File: src/rtl/ram_arb_pkg.sv
// Shared types for the main-RAM arbiter: access FSM states, master IDs and
// the fixed length of one RAM access.
package ram_arb_pkg;

   typedef enum logic [1:0] {
      IDLE,
      SETUP,
      STROBE
   } state_t;

   typedef enum logic [1:0] {
      VID,
      CPU,
      EXT
   } master_t;

   localparam int ACCESS_CYCLES = 2;

endpackage

File: src/rtl/ram_arb_pick.sv
// Priority pick between the three RAM masters plus the counter that lets a
// starved ext request overtake the CPU (never the video fetch).
module ram_arb_pick
   import ram_arb_pkg::*;
#(
   parameter int STARVE_MAX = 4
) (
   input  logic    clk_i,
   input  logic    rst_i,
   input  logic    vid_req_i,
   input  logic    cpu_req_i,
   input  logic    ext_req_i,
   input  logic    ext_pend_i,
   input  logic    gnt_i,
   output logic    pick_vld_o,
   output master_t pick_id_o
);

   localparam int CNT_W = $clog2(STARVE_MAX + 1);
   localparam logic [CNT_W-1:0] CNT_MAX = CNT_W'(STARVE_MAX);

   logic [CNT_W-1:0] cnt_q, cnt_d;
   logic             starved;

   assign starved = (cnt_q == CNT_MAX);

   always_comb begin
      pick_vld_o = vid_req_i | cpu_req_i | ext_req_i;
      pick_id_o  = EXT;
      if (vid_req_i) begin
         pick_id_o = VID;
      end else if (cpu_req_i && !(ext_req_i && starved)) begin
         pick_id_o = CPU;
      end
   end

   // Counts CPU wins only while ext is actually waiting; any ext grant or
   // withdrawal of the ext request resets the tally.
   always_comb begin
      cnt_d = cnt_q;
      if (!ext_pend_i) begin
         cnt_d = '0;
      end else if (gnt_i && (pick_id_o == EXT)) begin
         cnt_d = '0;
      end else if (gnt_i && (pick_id_o == CPU) && !starved) begin
         cnt_d = cnt_q + CNT_W'(1);
      end
   end

   always_ff @(posedge clk_i or posedge rst_i) begin
      if (rst_i) begin
         cnt_q <= '0;
      end else begin
         cnt_q <= cnt_d;
      end
   end

endmodule

File: src/rtl/ram_arbiter.sv
// Three-master arbiter (video, Z80, STM32) in front of one asynchronous SRAM;
// every access is a SETUP clock followed by a STROBE clock.
module ram_arbiter
   import ram_arb_pkg::*;
#(
   parameter int ADDR_W     = 19,
   parameter int DATA_W     = 8,
   parameter int STARVE_MAX = 4
) (
   input  logic              CLK_14MHZ,
   input  logic              RESET,
   input  logic              vid_req,
   input  logic [ADDR_W-1:0] vid_addr,
   output logic [DATA_W-1:0] vid_rdata,
   output logic              vid_done,
   input  logic              cpu_req,
   input  logic              cpu_wr,
   input  logic [ADDR_W-1:0] cpu_addr,
   input  logic [DATA_W-1:0] cpu_wdata,
   output logic [DATA_W-1:0] cpu_rdata,
   output logic              cpu_done,
   output logic              cpu_wait,
   input  logic              ext_req,
   input  logic              ext_wr,
   input  logic [ADDR_W-1:0] ext_addr,
   input  logic [DATA_W-1:0] ext_wdata,
   output logic [DATA_W-1:0] ext_rdata,
   output logic              ext_done,
   output logic [ADDR_W-1:0] ram_addr,
   output logic [DATA_W-1:0] ram_wdata,
   input  logic [DATA_W-1:0] ram_rdata,
   output logic              ram_cs_n,
   output logic              ram_oe_n,
   output logic              ram_we_n,
   output logic              ram_dq_oe
);

   state_t            state_q, state_d;
   master_t           id_q, id_d;
   master_t           pick_id;
   logic              wr_q, wr_d;
   logic [ADDR_W-1:0] addr_q, addr_d;
   logic [DATA_W-1:0] wdata_q, wdata_d;
   logic              vid_done_q, vid_done_d;
   logic              cpu_done_q, cpu_done_d;
   logic              ext_done_q, ext_done_d;
   logic [DATA_W-1:0] vid_rdata_q, vid_rdata_d;
   logic [DATA_W-1:0] cpu_rdata_q, cpu_rdata_d;
   logic [DATA_W-1:0] ext_rdata_q, ext_rdata_d;
   logic              vid_live, cpu_live, ext_live;
   logic              arb_en, pick_vld, gnt, acc, strobe;

   // A master's request level in its own done cycle is the stale one it held
   // for the access just finished, so it is not allowed to win again.
   assign vid_live = vid_req & ~vid_done_q;
   assign cpu_live = cpu_req & ~cpu_done_q;
   assign ext_live = ext_req & ~ext_done_q;

   assign arb_en = (state_q == IDLE) || (state_q == STROBE);
   assign gnt    = arb_en & pick_vld;
   assign acc    = (state_q != IDLE);
   assign strobe = (state_q == STROBE);

   ram_arb_pick #(
      .STARVE_MAX(STARVE_MAX)
   ) u_pick (
      .clk_i     (CLK_14MHZ),
      .rst_i     (RESET),
      .vid_req_i (vid_live),
      .cpu_req_i (cpu_live),
      .ext_req_i (ext_live),
      .ext_pend_i(ext_req),
      .gnt_i     (gnt),
      .pick_vld_o(pick_vld),
      .pick_id_o (pick_id)
   );

   always_comb begin
      state_d = state_q;
      id_d    = id_q;
      wr_d    = wr_q;
      addr_d  = addr_q;
      wdata_d = wdata_q;
      case (state_q)
         SETUP:   state_d = STROBE;
         default: state_d = IDLE;
      endcase
      if (gnt) begin
         state_d = SETUP;
         id_d    = pick_id;
         case (pick_id)
            VID: begin
               addr_d  = vid_addr;
               wr_d    = 1'b0;
               wdata_d = '0;
            end
            CPU: begin
               addr_d  = cpu_addr;
               wr_d    = cpu_wr;
               wdata_d = cpu_wdata;
            end
            default: begin
               addr_d  = ext_addr;
               wr_d    = ext_wr;
               wdata_d = ext_wdata;
            end
         endcase
      end
   end

   always_comb begin
      vid_done_d  = strobe && (id_q == VID);
      cpu_done_d  = strobe && (id_q == CPU);
      ext_done_d  = strobe && (id_q == EXT);
      vid_rdata_d = vid_rdata_q;
      cpu_rdata_d = cpu_rdata_q;
      ext_rdata_d = ext_rdata_q;
      if (strobe && !wr_q) begin
         case (id_q)
            VID:     vid_rdata_d = ram_rdata;
            CPU:     cpu_rdata_d = ram_rdata;
            default: ext_rdata_d = ram_rdata;
         endcase
      end
   end

   always_ff @(posedge CLK_14MHZ or posedge RESET) begin
      if (RESET) begin
         state_q     <= IDLE;
         id_q        <= VID;
         wr_q        <= 1'b0;
         vid_done_q  <= 1'b0;
         cpu_done_q  <= 1'b0;
         ext_done_q  <= 1'b0;
         vid_rdata_q <= '0;
         cpu_rdata_q <= '0;
         ext_rdata_q <= '0;
      end else begin
         state_q     <= state_d;
         id_q        <= id_d;
         wr_q        <= wr_d;
         vid_done_q  <= vid_done_d;
         cpu_done_q  <= cpu_done_d;
         ext_done_q  <= ext_done_d;
         vid_rdata_q <= vid_rdata_d;
         cpu_rdata_q <= cpu_rdata_d;
         ext_rdata_q <= ext_rdata_d;
      end
   end

   // Address/data only matter while the strobes are active, so no reset.
   always_ff @(posedge CLK_14MHZ) begin
      addr_q  <= addr_d;
      wdata_q <= wdata_d;
   end

   assign ram_addr  = addr_q;
   assign ram_wdata = wdata_q;
   assign ram_cs_n  = ~acc;
   assign ram_oe_n  = ~(acc & ~wr_q);
   assign ram_we_n  = ~(strobe & wr_q);
   assign ram_dq_oe = acc & wr_q;

   assign vid_rdata = vid_rdata_q;
   assign cpu_rdata = cpu_rdata_q;
   assign ext_rdata = ext_rdata_q;
   assign vid_done  = vid_done_q;
   assign cpu_done  = cpu_done_q;
   assign ext_done  = ext_done_q;
   assign cpu_wait  = ~RESET & cpu_req & ~((acc & (id_q == CPU)) | cpu_done_q);

endmodule

File: config.mk
export PLATFORM = asap7
export DESIGN_NAME = ram_arbiter
export DESIGN_NICKNAME = d
export VERILOG_FILES = /design/src/rtl/ram_arb_pkg.sv /design/src/rtl/ram_arb_pick.sv /design/src/rtl/ram_arbiter.sv
export SDC_FILE = /design/constraint.sdc
export NUM_CORES = 1
export LEC_CHECK = 0
export BUFFER_PORTS_ARGS = -buffer_cell BUFx2_ASAP7_75t_R
export CAP_MARGIN = 25
export CELL_PAD_IN_SITES_DETAIL_PLACEMENT = 0
export CELL_PAD_IN_SITES_GLOBAL_PLACEMENT = 1
export CORE_MARGIN = 0.75
export CORE_UTILIZATION = 30
export CORNER = TC
export DETAILED_ROUTE_END_ITERATION = 8
export GPL_TIMING_DRIVEN = 0
export MAX_ROUTING_LAYER = M5
export PLACE_DENSITY_LB_ADDON = 0.1
export RECOVER_POWER = 100
export SLEW_MARGIN = 15
export SYNTH_ARGS = -nofsm -noshare
export SYNTH_HDL_FRONTEND = slang
export SYNTH_SLANG_ARGS = --single-unit
File: constraint.sdc
# times in ps, capacitances in fF
create_clock -name CLK_14MHZ -period 670 [get_ports CLK_14MHZ]
set_clock_uncertainty 20 [all_clocks]
set_input_delay 67 -clock CLK_14MHZ [delete_from_list [all_inputs] [get_ports CLK_14MHZ]]
set_output_delay 67 -clock CLK_14MHZ [all_outputs]
set_load 0.5 [all_outputs]
# [Yosys cells after proc, flatten, opt, wreduce, memory -nomap -nowiden]
# Index checks and enable logic that the tools add are counted.
[word_totals] regBits=62 latchBits=0 ram_bits=0 rom_bits=0 inputBits=88 out_inout_bits=59 wordCells=75 mem_count=0
[classes] addsub=1 n_mul=0 div=0 order_cmp=0 eq_ne=8 n_shift=0 mux=10 bitwise=23 n_reduce_logical=21
[ops] operator="19-bit case mux with 2 select lines" count=1
[ops] operator="8-bit case mux with 2 select lines" count=1
[ops] operator="1-bit AND" count=10
[ops] operator="1-bit inverter" count=10
[ops] operator="1-bit logical AND" count=9
[ops] operator="3-bit 2-to-1 mux" count=3
[ops] operator="2-bit 2-to-1 mux" count=4
[ops] operator="2-bit by 1-bit equality test with 1-bit output, second input constant" count=3
[ops] operator="2-bit equality test, second input constant" count=3
[ops] operator="2-bit zero test" count=3
[ops] operator="2-bit AND reduction" count=3
[ops] operator="3-bit by 1-bit adder with 3-bit output, second input constant" count=1
[ops] operator="3-bit equality test, second input constant" count=1
[ops] operator="1-bit zero test" count=3
[ops] operator="3-bit by 1-bit != test with 1-bit output, second input constant" count=1
[ops] operator="1-bit bitwise OR" count=3
[ops] operator="1-bit case mux with 2 select lines" count=1
[ops] operator="2-bit nonzero test" count=1
[ops] operator="2-bit OR reduction" count=1
[ops] operator="1-bit logical OR" count=1

# [Longest topological paths before layout]
# Gate-level depths: netlist of run 1.
[depth] depth_word=13 mapped_depth=6 mapped_depth_nobuf=5

# [By module]
# A second synthesis of run 1 with hierarchy kept.
[hier_totals] cells_unflattened=362 hier_area_um2=50.913
[by_module_without_submodules] module="ram_arbiter" instances=1 cells_per_inst=331 area_per_inst_um2=47.298 seq_area_each_um2=20.004
[by_module_without_submodules] module="ram_arb_pick" instances=1 cells_per_inst=31 area_per_inst_um2=3.616 seq_area_each_um2=1.137

# [Least setup slack after synthesis of run 1]
# OpenSTA, ideal clock, no wires.
[synth_timing] path_type="input -> output" startpoint="input port RESET" endpoint="output port cpu_wait" arrival_time_ps=229.5 t_required_ps=583.0 setup_slack_ps=353.5 stages=2 n_path_buf=0 cell_sequence="INVx1 -> AND4x1"
[synth_between] elab_chain_cells=3
[synth_lines] item="start: declaration" line_no="ram_arbiter.sv:11" text="input logic RESET,"
[synth_lines] item="1-bit inverter" line_no="ram_arbiter.sv:170" text="assign cpu_wait = ~RESET & cpu_req & ~((acc & (id_q == CPU)) | cpu_done_q);"
[synth_lines] item="1-bit AND (2 in series)" line_no="ram_arbiter.sv:170"
[synth_lines] item="end: declaration" line_no="ram_arbiter.sv:22" text="output logic cpu_wait,"
# Every way passes these cells.

# [Worst setup path in the final report of run 1]
[layout_timing] startpoint="register state_q[0]" endpoint="output port cpu_wait"
[layout_between] elab_chain_cells=5
[layout_lines] item="start: declaration" line_no="ram_arbiter.sv:38" text="state_t state_q, state_d;"
[layout_lines] item="start signal: assignment" line_no="ram_arbiter.sv:139" text="state_q <= state_d;"
[layout_lines] item="2-bit nonzero test" line_no="ram_arbiter.sv:61" text="assign acc = (state_q != IDLE);"
[layout_lines] item="1-bit AND" line_no="ram_arbiter.sv:170"
[layout_lines] item="1-bit bitwise OR" line_no="ram_arbiter.sv:170"
[layout_lines] item="1-bit inverter" line_no="ram_arbiter.sv:170"
[layout_lines] item="1-bit AND" line_no="ram_arbiter.sv:170"
# Every way passes these cells.

==> results of run 1 <==
-- per-layer routing --
| layer | share of wire, % | global-route usage, % |
|---|---|---|
| M5 | 7.4 | 4.06 |
| M2 | 45 | 20.1 |
| M3 | 39 | 12.8 |
| M4 | 8.6 | 2.45 |
| M7 | 0 | - |
| M6 | 0 | - |
-- state kept, by name, indices dropped and copies added (netlist names), 2 cells and up --
name,count
cpu_rdata,8
ext_rdata,8
id_q,2
ram_addr,19
ram_wdata,8
state_q,2
u_pick.cnt_q,3
vid_rdata,8
-- power by group through the flow --
stage               logic, uW  registers, uW  clock network, uW
floorplan                 210            226                  0
global placement          299            230                  0
detailed placement        301            230                  0
CTS                       302            226               86.6
global route              311            228               90.9
finish                    293            225               84.6
-- final cells by class --
type | count | area (sq um) | share of cell area, %
timing repair buffer | 148 | 10.8 | 16.6
buffer | 28 | 2.19 | 3.36
multi-input combinational | 202 | 22.2 | 34.1
sequential | 62 | 21.1 | 32.5
tap | 92 | 2.68 | 4.12
inverter | 62 | 2.77 | 4.26
clock buffer | 14 | 1.62 | 2.49
clock inverter | 2 | 0.160 | 0.246
tie | 35 | 1.53 | 2.35
-- per-stage QoR --
step	power [uW]	instances
after detailed placement	531	628
after global routing	630	645
after floorplan	436	389
after global placement	529	627
final	603	645
after CTS	615	645
-- layout by cell type (no fill, tap or decap), drive strengths merged, types with 2 or more instances in the layout --
cell | synthesis | layout
OA31 | 15 | 15
DFFASRHQN | 35 | 35
AO22 | 3 | 3
AND3 | 22 | 22
AND2 | 16 | 16
DFFHQN | 27 | 27
OA21 | 37 | 37
NAND2 | 29 | 29
AO32 | 26 | 26
INV | 62 | 64
NOR2 | 3 | 3
OA211 | 2 | 2
OR3 | 5 | 5
TIEHI | 1 | 35
AO221 | 3 | 3
OR4 | 4 | 4
XNOR2 | 2 | 2
BUF | 28 | 190
AO21 | 26 | 26
-- cell usage after synthesis (all sizes together), types with 3 or more instances --
master / instances / share of area (%)
BUF: 28 / 5.1
OR3: 5 / 0.90
NAND2: 29 / 5.4
DFFASRHQN: 35 / 27
OR4: 4 / 0.84
AO21: 26 / 4.7
INV: 62 / 5.7
NOR2: 3 / 0.54
DFFHQN: 27 / 16
AO221: 3 / 0.90
OA31: 15 / 6.7
AND2: 16 / 2.9
AO32: 26 / 6.2
AO22: 3 / 0.90
OA21: 37 / 7.7
AND3: 22 / 4.0
-- worst max-delay path by stage --
stage               cells past startpoint        from       end  slack [ps]
global route                            5  state_q[0]  cpu_wait         293
detailed placement                      5  state_q[0]  cpu_wait         364
CTS                                     5  state_q[0]  cpu_wait         292
global placement                        4       RESET  cpu_wait         270
floorplan                               2       RESET  cpu_wait         353
finish                                  5  state_q[0]  cpu_wait         305
-- cells by family (layout without fill, tap and decap cells) --
group                     count (synthesis)  count (layout)  share of synthesized area (%)
AOI/OAI and AO/OA                       117             117                           29.5
xor gates and xnor gates                  2               2                          0.658
buffers and inverters                    90             254                           10.9
DFF                                      62              62                           43.4
other                                     1              35                         0.0897
and+or+nand+nor                          83              83                           15.5
==> metrics.txt, run 1 <==
# TYPE chip_impl_metric gauge
chip_impl_info{name="run_status",value="finished clean"} 1
chip_impl_metric{name="yosys.cell_types.count",unit=""} 35
chip_impl_metric{name="postSynthCellCount",unit=""} 355
chip_impl_metric{name="cts-root-to-sink-buffers",unit=""} 2
chip_impl_info{name="min-delay-start",value="ram_rdata[2]"} 1
chip_impl_info{name="worst_r2r_startpoint",value="cpu_done"} 1
chip_impl_info{name="synth_ff_type",value="DFFASRHQNx1_ASAP7_75t_R"} 1
chip_impl_metric{name="via_per_inst",unit=""} 6.30
chip_impl_info{name="cpLargestDelayFamily",value="simple AND/OR/NAND/NOR gates"} 1
chip_impl_metric{name="via_count_of_the_first_global_routing_pass",unit=""} 3886
chip_impl_metric{name="number_of_remaining_drc_errors",unit=""} 0
chip_impl_metric{name="worst-r2r-cell-count",unit=""} 5
chip_impl_metric{name="dp_hpwl",unit="microns"} 1000
chip_impl_metric{name="cts_resized",unit=""} 0
chip_impl_metric{name="drt.antenna.violating_nets",unit=""} 0
chip_impl_metric{name="synth_sequential_area_ratio",unit="%"} 43.4
chip_impl_info{name="path_class",value="reg -> out"} 1
chip_impl_metric{name="wl_m2",unit="microns"} 584
chip_impl_metric{name="clock_power_share",unit="%"} 14.0
chip_impl_metric{name="cts-hold-fix-buffers",unit=""} 1
chip_impl_metric{name="crit_path_time_final",unit="ps"} 365
chip_impl_metric{name="post-route-period-util",unit="%"} 54.5
chip_impl_metric{name="drt-wirelength-per-cell",unit="microns"} 2.02
chip_impl_metric{name="timing.critical_path.arrival",unit="ps"} 278
chip_impl_metric{name="yosysWarnings",unit=""} 1
chip_impl_info{name="rr_endpoint",value="u_pick.cnt_q[1]"} 1
chip_impl_metric{name="initialDrtViolationCount",unit=""} 51
chip_impl_info{name="worst_setup_path_start_kind",value="register"} 1
chip_impl_metric{name="routed-via-count",unit=""} 4061
chip_impl_info{name="crit_slowest_cell",value="DFFASRHQNx1_ASAP7_75t_R"} 1
chip_impl_metric{name="filler_cell_count",unit=""} 893
chip_impl_metric{name="port-buffer-count",unit=""} 146
chip_impl_metric{name="cts.repair_timing.setup_buffer_count",unit=""} 0
chip_impl_metric{name="net-switching-power",unit="uW"} 195
chip_impl_info{name="crit_path_end_kind",value="output port"} 1
chip_impl_metric{name="detailedRoute.firstPassIterationCount",unit=""} 3
chip_impl_metric{name="grt_start_max_net_pins",unit=""} 26
chip_impl_metric{name="hold_ws",unit="ps"} 8.59
chip_impl_metric{name="largest_fanout_on_the_critical_path",unit=""} 10
chip_impl_metric{name="power_frac_comb",unit="%"} 48.6
chip_impl_metric{name="dpl_cell_area",unit="sq um"} 63.9
chip_impl_metric{name="sum_of_routed_wire_length_over_all_layers",unit="microns"} 1300
chip_impl_metric{name="numClockSinks",unit=""} 62
chip_impl_info{name="hold_path_end",value="vid_rdata[2]"} 1
chip_impl_metric{name="worst_path_largest_cell_delay",unit="ps"} 70
chip_impl_metric{name="final_weighted_congestion_of_routability_driven_global_placement",unit=""} 0.610
chip_impl_metric{name="core_area",unit="sq um"} 158
chip_impl_metric{name="vdd.ir_drop.worst",unit="uV"} 1580
chip_impl_metric{name="synth.avg_cell_area",unit="sq um"} 0.137
chip_impl_metric{name="grt_use_total",unit="%"} 10.3
chip_impl_metric{name="grt_first_pass_wirelength",unit="microns"} 1930
chip_impl_metric{name="total_power_divided_by_cell_area",unit="mW/mm^2"} 9260
chip_impl_info{name="timing.hold.worst.class",value="in -> reg"} 1
chip_impl_metric{name="slew_violations",unit=""} 0
chip_impl_metric{name="fin_util",unit="%"} 41.3
chip_impl_metric{name="max_slew.worst_pin.slew",unit="ps"} 117
chip_impl_metric{name="swShare",unit="%"} 32.4
chip_impl_metric{name="final_hold_viols",unit=""} 0
chip_impl_metric{name="overflow",unit=""} 0
chip_impl_metric{name="total_leakage_power",unit="uW"} 0.0460
chip_impl_metric{name="critPathRequiredTime",unit="ps"} 583
chip_impl_metric{name="report.final.setup_viol",unit=""} 0
chip_impl_metric{name="worst_setup_hold_path_clk_slew",unit="ps"} 22
chip_impl_metric{name="timing.reg2reg.setup_slack",unit="ps"} 343
chip_impl_metric{name="min_path_cells",unit=""} 2
chip_impl_metric{name="detailroute.wirelength.m4",unit="microns"} 112
chip_impl_info{name="setup_repair_after_global_routing_missed_its_margin",value="false"} 1
chip_impl_metric{name="finalNetCount",unit=""} 636
chip_impl_info{name="critical-path-top-cell-by-count",value="BUFx2_ASAP7_75t_R"} 1
chip_impl_metric{name="postLayoutSetupSlackWorst",unit="ps"} 305
chip_impl_info{name="cts_root_buffer",value="BUFx4_ASAP7_75t_R"} 1
chip_impl_info{name="cts_tree",value="built"} 1
chip_impl_metric{name="antenna_cells_inserted",unit=""} 0
chip_impl_metric{name="rows",unit=""} 46
chip_impl_metric{name="async_flop_share",unit="%"} 56.5
chip_impl_metric{name="finalInstanceArea",unit="sq um"} 65.1
chip_impl_metric{name="fp.dieArea",unit="sq um"} 203
chip_impl_metric{name="cts_htree_levels",unit=""} 3
chip_impl_metric{name="cts_inserted_buffers",unit=""} 9
chip_impl_metric{name="die_width",unit="microns"} 14.2
chip_impl_metric{name="wl_m3",unit="microns"} 510
chip_impl_metric{name="drive_above_1_share",unit="%"} 49.7
chip_impl_metric{name="design.portCount",unit=""} 147
chip_impl_metric{name="syn2layout_area_growth",unit="%"} 33.5
chip_impl_metric{name="critical_path_buf_inv_count",unit=""} 2
chip_impl_metric{name="power.internal",unit="uW"} 407
chip_impl_metric{name="proportion_of_power_drawn_by_flip_flops_and_latches",unit="%"} 37.3
chip_impl_metric{name="die_height",unit="microns"} 14.2
chip_impl_metric{name="clk_latency",unit="ps"} 62
chip_impl_metric{name="netlist_area",unit="sq um"} 48.7
chip_impl_metric{name="max_clock_freq",unit="MHz"} 2740
chip_impl_metric{name="finalSetupTns",unit="ps"} 0
chip_impl_info{name="timing.critical_path.cells",value="BUFx2, AND2x2, OR3x1, AND4x1, BUFx2"} 1
chip_impl_metric{name="pre_cts_ws",unit="ps"} 364
chip_impl_metric{name="synth-seq-cells",unit=""} 62
chip_impl_metric{name="initial_utilization",unit="%"} 30.9
chip_impl_metric{name="slew_headroom",unit="%"} 63.3
chip_impl_metric{name="cap_viol_max_count",unit=""} 0
Note: power is estimated with default switching activity, not from simulation.
==> run 2: changes to the inputs <==
==> constraint.sdc (replaced) <==
# times in ps, capacitances in fF
create_clock -name CLK_14MHZ -period 300 [get_ports CLK_14MHZ]
set_clock_uncertainty 20 [all_clocks]
set_input_delay 30 -clock CLK_14MHZ [delete_from_list [all_inputs] [get_ports CLK_14MHZ]]
set_output_delay 30 -clock CLK_14MHZ [all_outputs]
set_load 0.5 [all_outputs]
==> metrics.txt, run 2 (synthesis results as in run 1) <==
# TYPE chip_impl_metric gauge
chip_impl_metric{name="overflow",unit=""} 0
chip_impl_info{name="cts_root_buffer",value="BUFx4_ASAP7_75t_R"} 1
chip_impl_metric{name="crit_path_time_final",unit="ps"} 292
chip_impl_metric{name="fp.dieArea",unit="sq um"} 203
chip_impl_metric{name="power.internal",unit="uW"} 960
chip_impl_metric{name="drive_above_1_share",unit="%"} 56.7
chip_impl_metric{name="report.final.setup_viol",unit=""} 0
chip_impl_metric{name="slew_headroom",unit="%"} 63.4
chip_impl_info{name="crit_slowest_cell",value="DFFASRHQNx1_ASAP7_75t_R"} 1
chip_impl_metric{name="post-layout-total-power",unit="uW"} 1410
chip_impl_metric{name="cts_inserted_buffers",unit=""} 9
chip_impl_metric{name="swShare",unit="%"} 32.0
chip_impl_metric{name="clock_power_share",unit="%"} 13.4
chip_impl_metric{name="cts-root-to-sink-buffers",unit=""} 2
chip_impl_metric{name="die_width",unit="microns"} 14.2
chip_impl_metric{name="critPathRequiredTime",unit="ps"} 326
chip_impl_info{name="commonest_non_fill_non_tap_cell_in_the_layout",value="BUFx2_ASAP7_75t_R"} 1
chip_impl_metric{name="syn2layout_area_growth",unit="%"} 47.6
chip_impl_metric{name="antenna_cells_inserted",unit=""} 0
chip_impl_info{name="final_cell_mix",value="245 x BUFx2_ASAP7_75t_R, 60 x INVx1_ASAP7_75t_R, 37 x OA21x2_ASAP7_75t_R, 35 x DFFASRHQNx1_ASAP7_75t_R, 35 x TIEHIx1_ASAP7_75t_R"} 1
chip_impl_metric{name="proportion_of_power_drawn_by_flip_flops_and_latches",unit="%"} 35.4
chip_impl_metric{name="total_power_divided_by_cell_area",unit="mW/mm^2"} 19600
chip_impl_metric{name="drt-wirelength-per-cell",unit="microns"} 1.84
chip_impl_info{name="critical-path-top-cell-by-count",value="BUFx3_ASAP7_75t_R"} 1
chip_impl_metric{name="largest_register_ff_count",unit=""} 19
chip_impl_metric{name="drt.antenna.violating_nets",unit=""} 0
chip_impl_metric{name="sum_of_routed_wire_length_over_all_layers",unit="microns"} 1350
chip_impl_metric{name="max_clock_freq",unit="MHz"} 3420
chip_impl_metric{name="core_area",unit="sq um"} 158
chip_impl_metric{name="vdd.ir_drop.worst",unit="uV"} 3620
chip_impl_metric{name="power_frac_comb",unit="%"} 51.2
chip_impl_metric{name="cap_viol_max_count",unit=""} 0
chip_impl_metric{name="finalNetCount",unit=""} 723
chip_impl_metric{name="via_count_of_the_first_global_routing_pass",unit=""} 4262
chip_impl_metric{name="total_leakage_power",unit="uW"} 0.0533
chip_impl_metric{name="post-route-period-util",unit="%"} 97.5
chip_impl_metric{name="clk_latency",unit="ps"} 62
chip_impl_metric{name="worst_setup_hold_path_clk_slew",unit="ps"} 22
chip_impl_metric{name="via_per_inst",unit=""} 6.07
chip_impl_metric{name="pre_cts_ws",unit="ps"} 12.8
chip_impl_info{name="worst_setup_path_start_kind",value="register"} 1
chip_impl_metric{name="grt_first_pass_wirelength",unit="microns"} 2030
chip_impl_metric{name="numClockSinks",unit=""} 62
chip_impl_metric{name="slew_violations",unit=""} 0
chip_impl_metric{name="detailedRoute.firstPassIterationCount",unit=""} 4
chip_impl_info{name="setup_repair_after_global_routing_missed_its_margin",value="false"} 1
chip_impl_metric{name="timing.critical_path.arrival",unit="ps"} 319
chip_impl_metric{name="worst_path_largest_cell_delay",unit="ps"} 67
chip_impl_metric{name="design.portCount",unit=""} 147
chip_impl_metric{name="routed-via-count",unit=""} 4440
chip_impl_info{name="run_status",value="finished clean"} 1
chip_impl_metric{name="cts_htree_levels",unit=""} 3
chip_impl_metric{name="port-buffer-count",unit=""} 146
chip_impl_metric{name="final_hold_viols",unit=""} 0
chip_impl_info{name="crit_path_end_kind",value="register"} 1
chip_impl_metric{name="postLayoutSetupSlackWorst",unit="ps"} 7.62
chip_impl_metric{name="largest_fanout_on_the_critical_path",unit=""} 10
chip_impl_metric{name="grt_use_total",unit="%"} 10.7
chip_impl_metric{name="grt_start_max_net_pins",unit=""} 26
chip_impl_metric{name="initial_utilization",unit="%"} 30.9
chip_impl_metric{name="dp_hpwl",unit="microns"} 1000
chip_impl_metric{name="initialDrtViolationCount",unit=""} 54
chip_impl_info{name="path_class",value="reg -> reg"} 1
chip_impl_metric{name="rows",unit=""} 46
chip_impl_metric{name="final_weighted_congestion_of_routability_driven_global_placement",unit=""} 0.610
chip_impl_metric{name="number_of_remaining_drc_errors",unit=""} 0
chip_impl_info{name="timing.hold.worst.class",value="in -> reg"} 1
chip_impl_metric{name="die_height",unit="microns"} 14.2
chip_impl_metric{name="max_slew.worst_pin.slew",unit="ps"} 117
chip_impl_info{name="timing.critical_path.cells",value="BUFx3, INVx2, OR4x1, BUFx3, BUFx3, NAND2x1, OA21x2"} 1
chip_impl_metric{name="net-switching-power",unit="uW"} 452
chip_impl_info{name="cts_tree",value="built"} 1
[run 2: changes by cell type in the layout (fill, tap and decap cells not counted), sizes merged]
cell  change
BUF      +87
[run 2: cell type report]
type,count,area [sq um]
Fill cell,914,85.7
Multi-Input combinational cell,202,22.3
Sequential cell,62,21.1
Timing Repair Buffer,235,17.2
Inverter,62,2.78
Tap cell,92,2.68
Buffer,28,2.51
Clock buffer,14,1.62
Tie cell,35,1.53
Clock inverter,2,0.160
[run 2: critical path, delay by kind of cell, from the launching register on]
kind	cells	cell delay, ps
AOI/OAI and AO/OA	1	23
buffers and inverters	4	106
and+or+nand+nor	2	55
DFF	1	67
[run 2: worst paths after layout]
check | depth (start not counted) | slack [ps] | start | to
max in group asynchronous | 5 | 198 | RESET | ext_rdata[6]
hold / removal | 4 | 5 | ram_rdata[4] | vid_rdata[4]
setup reg to reg | 7 | 8 | state_q[0] | vid_rdata[0]
hold reg to reg | 2 | 48 | ram_addr[0] | ram_addr[0]
setup / recovery | 7 | 8 | state_q[0] | vid_rdata[0]
min in group asynchronous | 5 | 11 | RESET | state_q[1]
[run 2: per-stage QoR]
| step | area, sq um | hold slack [ps] | TNS (ps) | util, % | std cells |
|---|---|---|---|---|---|
| final | 72.0 | 5.23 | 0 | 45.7 | 732 |
| after global routing | 72.0 | 0.366 | 0 | 45.7 | 732 |
| after CTS | 71.5 | 0.0751 | 0 | 45.4 | 722 |
| after detailed placement | 63.9 | 26.0 | 0 | 40.5 | 628 |
| after global placement | 63.6 | 40.9 | -25.7 | 40.3 | 627 |
| after floorplan | 50.2 | 19.9 | 0 | - | 389 |
[run 2: power by group through the flow]
| stage | Combinational (uW) | Sequential, uW | Clock (uW) |
|---|---|---|---|
| global route | 766 | 507 | 203 |
| finish | 723 | 500 | 189 |
| CTS | 730 | 501 | 193 |
| global placement | 668 | 513 | 0 |
| detailed placement | 672 | 513 | 0 |
| floorplan | 469 | 505 | 0 |
[run 2: per-layer routing]
layer  vias to the layer above  routed length, microns  track usage, %
M3                         281                     545            13.8
M7                           -                       0               -
M4                          88                     126            2.33
M2                        2326                     587            20.7
M5                           0                      87            3.77
M1                        1745                       -               -
M6                           0                       0               -
[run 2: repair_timing]
item                                    CTS  global route
endpoints found under the setup margin    3             8
setup buffers                             3             4
gates cloned                              0             0
pin swaps                                 0             1
hold endpoints to repair                 90             6
hold buffers                             75             6
gates resized for setup                   3             0
